### src/rtl/vga_timing_gen_if.sv
// Pixel-side signal bundle of the raster timing generator: coordinates out,
// colour back in, and the blank-gated RGB/sync pins.
interface vga_timing_gen_if;
    logic [10:0] draw_x;
    logic [10:0] draw_y;
    logic [3:0]  r_in;
    logic [3:0]  g_in;
    logic [3:0]  b_in;
    logic        hsync;
    logic        vsync;
    logic [3:0]  r;
    logic [3:0]  g;
    logic [3:0]  b;
    logic        active;
    logic        frame_tick;

    modport master (
        output draw_x, draw_y, hsync, vsync, r, g, b, active, frame_tick,
        input  r_in, g_in, b_in
    );

    modport slave (
        input  draw_x, draw_y, hsync, vsync, r, g, b, active, frame_tick,
        output r_in, g_in, b_in
    );
endinterface

### src/rtl/vga_timing_gen.sv
// Raster timing generator: horizontal/vertical counters, sync and blank
// decode, a short delay line matching the colour lookup latency, and a
// registered output stage for the RGB and sync pins.
module vga_timing_gen #(
    parameter int unsigned H_VIS    = 1280,
    parameter int unsigned H_FP     = 64,
    parameter int unsigned H_SYNC   = 136,
    parameter int unsigned H_BP     = 200,
    parameter int unsigned V_VIS    = 800,
    parameter int unsigned V_FP     = 1,
    parameter int unsigned V_SYNC   = 3,
    parameter int unsigned V_BP     = 24,
    parameter bit          HS_POL   = 1'b0,
    parameter bit          VS_POL   = 1'b1,
    parameter int unsigned PIPE_DLY = 2
) (
    input logic               clk,
    input logic               rst,
    vga_timing_gen_if.master  vif
);

    localparam int unsigned H_TOTAL = H_VIS + H_FP + H_SYNC + H_BP;
    localparam int unsigned V_TOTAL = V_VIS + V_FP + V_SYNC + V_BP;

    localparam logic [10:0] H_LAST = 11'(H_TOTAL - 1);
    localparam logic [10:0] V_LAST = 11'(V_TOTAL - 1);

    // 12-bit bounds so that an end boundary equal to 2048 still compares correctly
    localparam logic [11:0] H_ACT_END = 12'(H_VIS);
    localparam logic [11:0] HS_START  = 12'(H_VIS + H_FP);
    localparam logic [11:0] HS_END    = 12'(H_VIS + H_FP + H_SYNC);
    localparam logic [11:0] V_ACT_END = 12'(V_VIS);
    localparam logic [11:0] VS_START  = 12'(V_VIS + V_FP);
    localparam logic [11:0] VS_END    = 12'(V_VIS + V_FP + V_SYNC);

    logic [10:0] x_cnt;
    logic [10:0] y_cnt;
    logic [11:0] x_ext;
    logic [11:0] y_ext;

    logic        act_raw;
    logic        hs_raw;
    logic        vs_raw;
    logic [2:0]  raw;
    logic [2:0]  dly;

    logic        hs_q;
    logic        vs_q;
    logic        act_q;
    logic [3:0]  r_q;
    logic [3:0]  g_q;
    logic [3:0]  b_q;
    logic        tick_q;

    // Pixel and line counters; both wrap on the same edge at end of frame
    always_ff @(posedge clk) begin
        if (rst) begin
            x_cnt <= '0;
            y_cnt <= '0;
        end else if (x_cnt == H_LAST) begin
            x_cnt <= '0;
            y_cnt <= (y_cnt == V_LAST) ? 11'd0 : y_cnt + 11'd1;
        end else begin
            x_cnt <= x_cnt + 11'd1;
        end
    end

    assign x_ext   = {1'b0, x_cnt};
    assign y_ext   = {1'b0, y_cnt};
    assign act_raw = (x_ext < H_ACT_END) && (y_ext < V_ACT_END);
    assign hs_raw  = (x_ext >= HS_START) && (x_ext < HS_END);
    assign vs_raw  = (y_ext >= VS_START) && (y_ext < VS_END);
    assign raw     = {act_raw, hs_raw, vs_raw};

    // Delay the raw decode by PIPE_DLY-1 clocks so it meets the colour returned for the same pixel
    generate
        if (PIPE_DLY == 1) begin : g_no_dly
            assign dly = raw;
        end else begin : g_dly
            logic [2:0] sr [0:PIPE_DLY-2];

            // Shift register; reset clears every stage so no stale sync survives
            always_ff @(posedge clk) begin
                if (rst) begin
                    for (int i = 0; i < int'(PIPE_DLY) - 1; i++) begin
                        sr[i] <= 3'b000;
                    end
                end else begin
                    sr[0] <= raw;
                    for (int i = 1; i < int'(PIPE_DLY) - 1; i++) begin
                        sr[i] <= sr[i-1];
                    end
                end
            end

            assign dly = sr[PIPE_DLY-2];
        end
    endgenerate

    // Output register: polarity-adjusted syncs, blank-gated colour, and the frame tick
    always_ff @(posedge clk) begin
        if (rst) begin
            hs_q   <= ~HS_POL;
            vs_q   <= ~VS_POL;
            act_q  <= 1'b0;
            r_q    <= 4'h0;
            g_q    <= 4'h0;
            b_q    <= 4'h0;
            tick_q <= 1'b0;
        end else begin
            hs_q   <= dly[1] ~^ HS_POL;
            vs_q   <= dly[0] ~^ VS_POL;
            act_q  <= dly[2];
            r_q    <= dly[2] ? vif.r_in : 4'h0;
            g_q    <= dly[2] ? vif.g_in : 4'h0;
            b_q    <= dly[2] ? vif.b_in : 4'h0;
            // Fires on the edge that wraps both counters, so it is high while they read (0,0)
            tick_q <= (x_cnt == H_LAST) && (y_cnt == V_LAST);
        end
    end

    assign vif.draw_x     = x_cnt;
    assign vif.draw_y     = y_cnt;
    assign vif.hsync      = hs_q;
    assign vif.vsync      = vs_q;
    assign vif.active     = act_q;
    assign vif.r          = r_q;
    assign vif.g          = g_q;
    assign vif.b          = b_q;
    assign vif.frame_tick = tick_q;

endmodule

### src/flat_wrapper.sv
// flat-port wrapper written by rule: the top's interface ports become plain ports
module vga_timing_gen_flat 
#(
    parameter int unsigned H_VIS    = 1280,
    parameter int unsigned H_FP     = 64,
    parameter int unsigned H_SYNC   = 136,
    parameter int unsigned H_BP     = 200,
    parameter int unsigned V_VIS    = 800,
    parameter int unsigned V_FP     = 1,
    parameter int unsigned V_SYNC   = 3,
    parameter int unsigned V_BP     = 24,
    parameter bit          HS_POL   = 1'b0,
    parameter bit          VS_POL   = 1'b1,
    parameter int unsigned PIPE_DLY = 2
)
  (clk, rst, vif_draw_x, vif_draw_y, vif_hsync, vif_vsync, vif_r, vif_g, vif_b, vif_active, vif_frame_tick, vif_r_in, vif_g_in, vif_b_in);
  vga_timing_gen_if vif_i ();
  input logic clk;
  input logic rst;
  output wire logic [$bits(vif_i.draw_x)-1:0] vif_draw_x;
  output wire logic [$bits(vif_i.draw_y)-1:0] vif_draw_y;
  output wire logic [$bits(vif_i.hsync)-1:0] vif_hsync;
  output wire logic [$bits(vif_i.vsync)-1:0] vif_vsync;
  output wire logic [$bits(vif_i.r)-1:0] vif_r;
  output wire logic [$bits(vif_i.g)-1:0] vif_g;
  output wire logic [$bits(vif_i.b)-1:0] vif_b;
  output wire logic [$bits(vif_i.active)-1:0] vif_active;
  output wire logic [$bits(vif_i.frame_tick)-1:0] vif_frame_tick;
  input wire logic [$bits(vif_i.r_in)-1:0] vif_r_in;
  input wire logic [$bits(vif_i.g_in)-1:0] vif_g_in;
  input wire logic [$bits(vif_i.b_in)-1:0] vif_b_in;
  assign vif_draw_x = vif_i.draw_x;
  assign vif_draw_y = vif_i.draw_y;
  assign vif_hsync = vif_i.hsync;
  assign vif_vsync = vif_i.vsync;
  assign vif_r = vif_i.r;
  assign vif_g = vif_i.g;
  assign vif_b = vif_i.b;
  assign vif_active = vif_i.active;
  assign vif_frame_tick = vif_i.frame_tick;
  assign vif_i.r_in = vif_r_in;
  assign vif_i.g_in = vif_g_in;
  assign vif_i.b_in = vif_b_in;
  vga_timing_gen #(.H_VIS(H_VIS), .H_FP(H_FP), .H_SYNC(H_SYNC), .H_BP(H_BP), .V_VIS(V_VIS), .V_FP(V_FP), .V_SYNC(V_SYNC), .V_BP(V_BP), .HS_POL(HS_POL), .VS_POL(VS_POL), .PIPE_DLY(PIPE_DLY)) u_core (.clk(clk), .rst(rst), .vif(vif_i));
endmodule
### config.mk
export PLATFORM = ihp-sg13g2
export DESIGN_NAME = vga_timing_gen_flat
export DESIGN_NICKNAME = d
export VERILOG_FILES = /design/src/rtl/vga_timing_gen_if.sv /design/src/rtl/vga_timing_gen.sv /design/src/flat_wrapper.sv
export SDC_FILE = /design/constraint.sdc
export NUM_CORES = 1
export LEC_CHECK = 0
export BUFFER_PORTS_ARGS = -buffer_cell sg13g2_buf_1
export CAP_MARGIN = 40
export CORE_MARGIN = 20
export CORE_UTILIZATION = 30
export CTS_CLUSTER_DIAMETER = 100
export DETAILED_ROUTE_END_ITERATION = 10
export PLACE_DENSITY = 0.63
export SLEW_MARGIN = 5
export SYNTH_ARGS = -nofsm -noshare
export SYNTH_HDL_FRONTEND = slang
export SYNTH_SLANG_ARGS = --single-unit
export TNS_END_PERCENT = 5
### constraint.sdc
create_clock -name clk -period 1 [get_ports clk]
set_input_delay 0.15 -clock clk [delete_from_list [all_inputs] [get_ports clk]]
set_output_delay 0.15 -clock clk [all_outputs]
set_load 0.03 [all_outputs]
==> summary.txt, run 1 <==
period utilisation layout: 101%
first-pass detailed-route iteration total: 4
Slew @ Worst Pin: 0.202 ns
ANT cells: 0
Yosys warnings: 1
CP Launch Type: flop
CTS root buffer: buf_4
drt via density: 4.84
TritonCTS clock tree: built
Worst path max stage delay: 0.29 ns
I/O Buffers: 51
Post-Syn Area: 3300 µm²
I/O pins: 52
outcome: finished with violations
Reg clk slew, reported paths: 0.04 ns
dpl ws: -0.0304 ns
min cycle time layout: 1.01 ns
Sw Share: 15.7%
initial antenna violation count: 0
Slowest cell on crit path: or4_1
fin. max-slew vios: 0
Slew HR: 91.9%
Sequential Power Share: 72.1%
share of cells above drive strength 1: 11.3%
pins over their fanout limit: 0
core area: 10,700 µm²
drc violations: 0
post-route ant nets: 0
final setup vio count: 2
Distinct cells, synth: 28
final instance area: 4380 µm²
GRT Total Usage: 4.44%
CP startpoint: u_core.vif.draw_y[1]
Routability Congestion: 0.558
P_leak: 405 nW
fillcell total: 680
commonest non-fill, non-tap cells in the layout: 80 x buf_1, 41 x tiehi, 31 x dfrbpq_1
post-synthesis sequential area ratio: 60.8%
aggregate global routing overflow: 0
first-pass GRT wire length: 10,100 µm
Arr. time, crit path: 1.13 ns
clk sink count: 41
Max Clock Skew: 0.00390 ns
crit-path cells: and2_2 -> nand3_1 -> or4_1 -> o21ai_1 -> a21oi_1
CTS buffer count: 9
Internal Pwr Total: 2.64 mW
final worst setup slack: -0.0142 ns
max cap viols: 0
PnR Total Power: 3.13 mW
Clk network pwr share: 23.9%
Crit. End Element: flop
Comb pwr share: 4.0%
Area after DPL: 4160 µm²
cell family with most CP delay: simple AND/OR/NAND/NOR gates
Row Count: 27
syn avg cell area: 18.9 µm²
Die Y: 145 µm
hold_sp: vif_g_in[0]
vias in the first global route: 1,554
via count: 1,500
Die W: 145 µm
final hold vios: 0
per-cell routed wire length: 20.8 µm
post-DP HPWL: 5170 µm
commonest non-fill, non-tap cell in the layout: buf_1
Data required, critical path: 1.11 ns
FF+latch count, synth: 41
fmax: 986 MHz
# nets final: 319
FF-to-FF Start: u_core.vif.draw_y[1]
worst hold path class: in2reg
Max IR drop VDD: 5.78 mV
Die ar.: 21,000 µm²
RSZ-0062 raised after global routing: true
H-tree depth: 3
1st-iter DRT viols: 61
peak fanout along the critical path: 5
Post-CTS Hold Fix Bufs: 0
Clock Latency Late Sink: 0.23 ns
maximum clock path buffer count: 2
CP bufs+invs: 0
Initial Util: 30.9%
Switching Power: 0.490 mW
largest net degree at the start of global routing: 9
WS Path Type: reg2reg
failing checks: setup timing
Area Overhead vs Synth: 32.6%
PD cells: 713 nW/µm²
Finished Core Util: 41.0%
final WL: 6440 µm
Post-Synthesis Cells: 175
TAP cells: 0
==> Yosys cell counts <==
| cell | count | area (µm²) |
|---|---|---|
| a21oi_1 | 8 | 72.6 |
| and2_1 | 14 | 127 |
| and2_2 | 1 | 10.9 |
| and3_1 | 1 | 12.7 |
| and4_1 | 3 | 43.5 |
| buf_1 | 1 | 7.26 |
| buf_2 | 5 | 45.4 |
| dfrbpq_1 | 41 | 2010 |
| inv_1 | 4 | 21.8 |
| mux2_1 | 1 | 18.1 |
| nand2_1 | 8 | 58.1 |
| nand2_2 | 1 | 10.9 |
| nand2b_1 | 4 | 36.3 |
| nand3_1 | 8 | 72.6 |
| nand3b_1 | 1 | 12.7 |
| nand4_1 | 8 | 87.1 |
| nor2_1 | 25 | 181 |
| nor2_2 | 3 | 32.7 |
| nor2b_1 | 4 | 36.3 |
| nor3_1 | 4 | 36.3 |
| nor3_2 | 1 | 16.3 |
| nor4_1 | 4 | 43.5 |
| o21ai_1 | 7 | 63.5 |
| or2_1 | 1 | 9.07 |
| or4_1 | 1 | 14.5 |
| tiehi | 1 | 7.26 |
| xnor2_1 | 8 | 116 |
| xor2_1 | 7 | 102 |
==> power groups by stage <==
| stage | sequential [mW] | combinational (mW) | clock, mW |
|---|---|---|---|
| floorplan | 2.31 | 0.0463 | 0 |
| global placement | 2.28 | 0.124 | 0 |
| detailed placement | 2.28 | 0.125 | 0 |
| CTS | 2.25 | 0.126 | 0.786 |
| global route | 2.25 | 0.141 | 0.838 |
| finish | 2.25 | 0.125 | 0.748 |
==> layer usage <==
layer   routed length [µm]  vias up  global-route usage, %
Metal5                   0        -                      0
Metal1                   -      848                      -
Metal4                  71        0                      0
Metal3                3020       13                   7.18
Metal2                3340      639                   11.0
==> worst reg2reg max path: cells and delay by family (launching register included) <==
family	cells	stage delay, ns
flip-flops	1	0.19
AND/OR/NAND/NOR	3	0.51
AO/OA/AOI/OAI	2	0.20
==> timing repair <==
action	in CTS	in global routing
pin swaps	8	9
hold endpoints to repair	0	0
setup buffers	0	2
gates resized for setup	2	8
endpoints found under the setup margin	15	19
==> final timing paths <==
| kind | endpoint | slack, ns | cells after the start |
|---|---|---|---|
| min | u_core.vif.g[0] | 0.06 | 2 |
| max reg2reg | u_core.vif.draw_y[9] | -0.01 | 5 |
| min reg2reg | u_core.vif.hsync | 0.25 | 1 |
| max | u_core.vif.draw_y[9] | -0.01 | 5 |
==> cells by family (layout without fill, tap and decap cells) <==
logic type / after synthesis / in the layout / share of synthesized area, %
flops: 41 / 41 / 60.8
buf+inv: 10 / 105 / 2.25
other cells: 1 / 41 / 0.220
compound gates: 15 / 15 / 4.12
simple gates: 92 / 92 / 25.5
xor+xnor: 15 / 15 / 6.59
mux: 1 / 1 / 0.549
==> state kept, by name, summed over array words and instances, names as in the netlist <==
name / cells
u_core.vif.frame_tick: 1
u_core.vif.hsync: 1
u_core.vif.g: 4
u_core.vif.draw_y: 11
u_core.vif.b: 4
u_core.vif.draw_x: 11
u_core.vif.vsync: 1
u_core.g_dly.sr: 3
u_core.vif.active: 1
u_core.vif.r: 4
==> metrics by stage <==
step                hold slack (ns)  setup TNS (ns)  cells
detailed placement            0.239         -0.0681    292
CTS                          0.0480         -0.0866    308
global placement              0.239         -0.0274    292
global route                 0.0395          -0.619    310
finish                       0.0612         -0.0281    310
floorplan                     0.235          -0.986    215
==> layout make-up <==
cell class                      count  area [µm²]  area share (%)
Clock buffer                        9         131            2.98
Multi-Input combinational cell    123        1240            28.3
Tie cell                           41         298            6.79
Inverter                            4        21.8           0.497
Sequential cell                    41        2030            46.3
Clock inverter                      7        38.1           0.870
Timing Repair Buffer               85         626            14.3
Note: power is estimated with default switching activity, not from simulation.
==> inputs of run 2 (changes only) <==
Settings changed: ABC_AREA set to 1.
==> run 2 against run 1 <==
The flow still finishes with violations (setup timing). Critical path type unchanged. Core utilization increased by 1.4 points. Clock skew grew 0.0012 ns. Fmax is 4.3% lower. Synthesized cell count rose by 10%. Combinational power about the same.
==> summary.txt, run 2 <==
final hold vios: 0 (unchanged)
Crit. End Element: flop
Clk network pwr share: 23.8% (about the same)
via count: 1,562 (+4.1%)
dpl cells: 328 (+12%)
CP Launch Type: flop
outcome: finished with violations
Yosys warnings: 1 (unchanged)
final worst setup slack: -0.0597 ns (-0.0456 ns)
Post-Synthesis Cells: 193 (+10%)
H-tree depth: 3 (unchanged)
PD cells: 687 nW/µm² (-3.7%)
ranking of synthesized cells by instance count: 41 x dfrbpq_1, 29 x nor2_1, 22 x inv_1
area leader, netlist: dfrbpq_1
commonest non-fill, non-tap cells in the layout: 99 x buf_1, 41 x tiehi, 31 x dfrbpq_1
post-route ant nets: 0 (unchanged)
I/O pins: 52 (unchanged)
P_leak: 390 nW (-3.7%)
Arr. time, crit path: 1.17 ns (+0.04 ns)
most numerous cell in the Yosys netlist: dfrbpq_1
commonest non-fill, non-tap cell in the layout: buf_1
DRT Metal2 WL: 3480 µm (+4.0%)
final setup vio count: 9 (+7)
# nets final: 356 (+12%)
PnR Total Power: 3.12 mW (-0.30%)
final WL: 6580 µm (+2.2%)
period utilisation layout: 106% (+4.6 points)
Main synth FF type: dfrbpq_1
Slowest cell on crit path: dfrbpq_2
Internal Pwr Total: 2.64 mW (about the same)
fin. max-slew vios: 0 (unchanged)
Die ar.: 21,000 µm² (unchanged)
Yosys top cell area share: 60.8% (unchanged)
crit-path cells: nand2_2 -> nor2b_2 -> nand3_1 -> buf_1 -> nor3_2 -> nand4_1 -> nand2_1 -> nand2_1 -> nor2b_1
vias in the first global route: 1,671 (+7.5%)
Sequential Power Share: 72.2% (about the same)
most common cell type on the critical path: nand2_1
syn avg cell area: 17.1 µm² (-9.3%)
Die Y: 145 µm (unchanged)
failing checks: setup timing
Post-CTS Hold Fix Bufs: 0 (unchanged)
synth top area cells: dfrbpq_1 61%, nor2_1 6.4%, nor3_1 4.7%, nand2_1 4.4%, nor2b_1 3.8%
clk sink count: 41 (unchanged)
Routability Congestion: 0.563 (+0.75%)
I/O Buffers: 51 (unchanged)
Clock Latency Late Sink: 0.23 ns (about the same)
post-DP HPWL: 5450 µm (+5.4%)
post-synthesis sequential area ratio: 60.8% (unchanged)
Slew HR: 93.1% (+1.2 points)
initial antenna violation count: 0 (unchanged)
Sw Share: 15.4% (-0.26 points)
FF+latch count, synth: 41 (unchanged)
aggregate global routing overflow: 0 (unchanged)
Die W: 145 µm (unchanged)
GRT Total Usage: 4.54% (+0.10 points)
Switching Power: 0.480 mW (-2.0%)
first-pass GRT wire length: 10,500 µm (+3.6%)
CTS buffer count: 9 (unchanged)
Slew @ Worst Pin: 0.172 ns (-0.0296 ns)
share of cells above drive strength 1: 11.5% (+0.24 points)
core area: 10,700 µm² (unchanged)
TritonCTS clock tree: built
drt via density: 4.50 (-7.0%)
first-pass detailed-route iteration total: 4 (unchanged)
Comb pwr share: 4.0% (about the same)
Max Clock Skew: 0.00509 ns (+0.00119 ns)
worst hold path class: in2reg
Area Overhead vs Synth: 37.2%
maximum clock path buffer count: 2 (unchanged)
CTS root buffer: buf_4
Data required, critical path: 1.11 ns (about the same)
per-cell routed wire length: 18.9 µm (-8.7%)
TAP cells: 0 (unchanged)
ANT cells: 0 (unchanged)
Row Count: 27 (unchanged)
Initial Util: 30.9% (unchanged)
RSZ-0062 raised after global routing: true
Metal4 WL post-DR: 80 µm (+13%)
Worst path max stage delay: 0.20 ns (-0.09 ns)
Distinct cells, synth: 24 (-14%)
Post-Syn Area: 3300 µm² (unchanged)
DR WL Metal3: 3020 µm (-0.13%)
max cap viols: 0 (unchanged)
largest net degree at the start of global routing: 9 (unchanged)
fmax: 944 MHz (-4.3%)
1st-iter DRT viols: 35 (-43%)
min cycle time layout: 1.06 ns (+0.0456 ns)
Max IR drop VDD: 7.12 mV (+23%)
WS Path Type: reg2reg
drc violations: 0 (unchanged)
Reg clk slew, reported paths: 0.04 ns (about the same)
peak fanout along the critical path: 3 (-2)
pins over their fanout limit: 0 (unchanged)
non-filler instance count after layout: 347 (+12%)
==> run 2: routing by layer <==
layer / up-vias / share of wire [%] / GRT usage [%]
Metal1: 923 / - / -
Metal2: 618 / 53 / 11.1
Metal3: 21 / 46 / 7.48
Metal4: 0 / 1.2 / 0
Metal5: - / 0 / 0
==> run 2: power groups by stage <==
stage                     Combinational, mW  Clock [mW]  Sequential [mW]
after global placement                0.122           0             2.28
after global routing                  0.142       0.840             2.25
after detailed placement              0.123           0             2.28
after floorplan                      0.0506           0             2.31
final                                 0.125       0.741             2.25
after CTS                             0.124       0.780             2.25
==> run 2: final timing paths <==
path                               from              endpoint  slack, ns  cells past startpoint
setup / recovery   u_core.vif.draw_x[1]  u_core.vif.draw_y[8]      -0.06                      9
hold / removal              vif_b_in[3]       u_core.vif.b[3]       0.06                      2
setup reg to reg   u_core.vif.draw_x[1]  u_core.vif.draw_y[8]      -0.06                      9
hold reg to reg   u_core.g_dly.sr[0][1]      u_core.vif.hsync       0.25                      1
==> run 2: layout make-up <==
cell class / count / area, µm²
fill: 707 / 6150
sequential: 41 / 2030
multi-input combinational: 124 / 1160
timing repair buffer: 100 / 733
tie: 41 / 298
inverter: 25 / 149
clock buffer: 9 / 131
clock inverter: 7 / 38.1
==> run 2: what timing repair did <==
item                       4_1_cts  5_1_grt
pin swaps                        4        2
setup buffers                    3        0
setup endpoints to repair       21       21
resized for setup                3        3
==> run 2: worst max-delay path: cells and delay by family, from the launching register on <==
kind / cells / cell delay [ns]
simple gates: 8 / 0.64
flops: 1 / 0.20
buf+inv: 1 / 0.11
==> run 2: per-stage QoR <==
stage | setup TNS [ns] | area, µm² | hold WS [ns] | util (%) | setup WS (ns)
finish | -0.306 | 4530 | 0.0636 | 42.5 | -0.0597
global route | -2.23 | 4530 | 0.0295 | 42.5 | -0.193
CTS | -0.461 | 4520 | 0.0466 | 42.3 | -0.0791
detailed placement | -0.561 | 4310 | 0.241 | 40.4 | -0.0797
global placement | -0.150 | 4310 | 0.233 | 40.4 | -0.0357
floorplan | -0.117 | 3610 | 0.231 | - | -0.0361
==> run 2: cell families (layout without fill, tap and decap cells) <==
| family | Yosys count | in the layout | synth area share (%) |
|---|---|---|---|
| xor+xnor | 2 | 2 | 0.879 |
| buf+inv | 27 | 141 | 4.83 |
| flops | 41 | 41 | 60.8 |
| other cells | 1 | 41 | 0.220 |
| simple gates | 111 | 111 | 30.3 |
| compound gates | 11 | 11 | 3.02 |
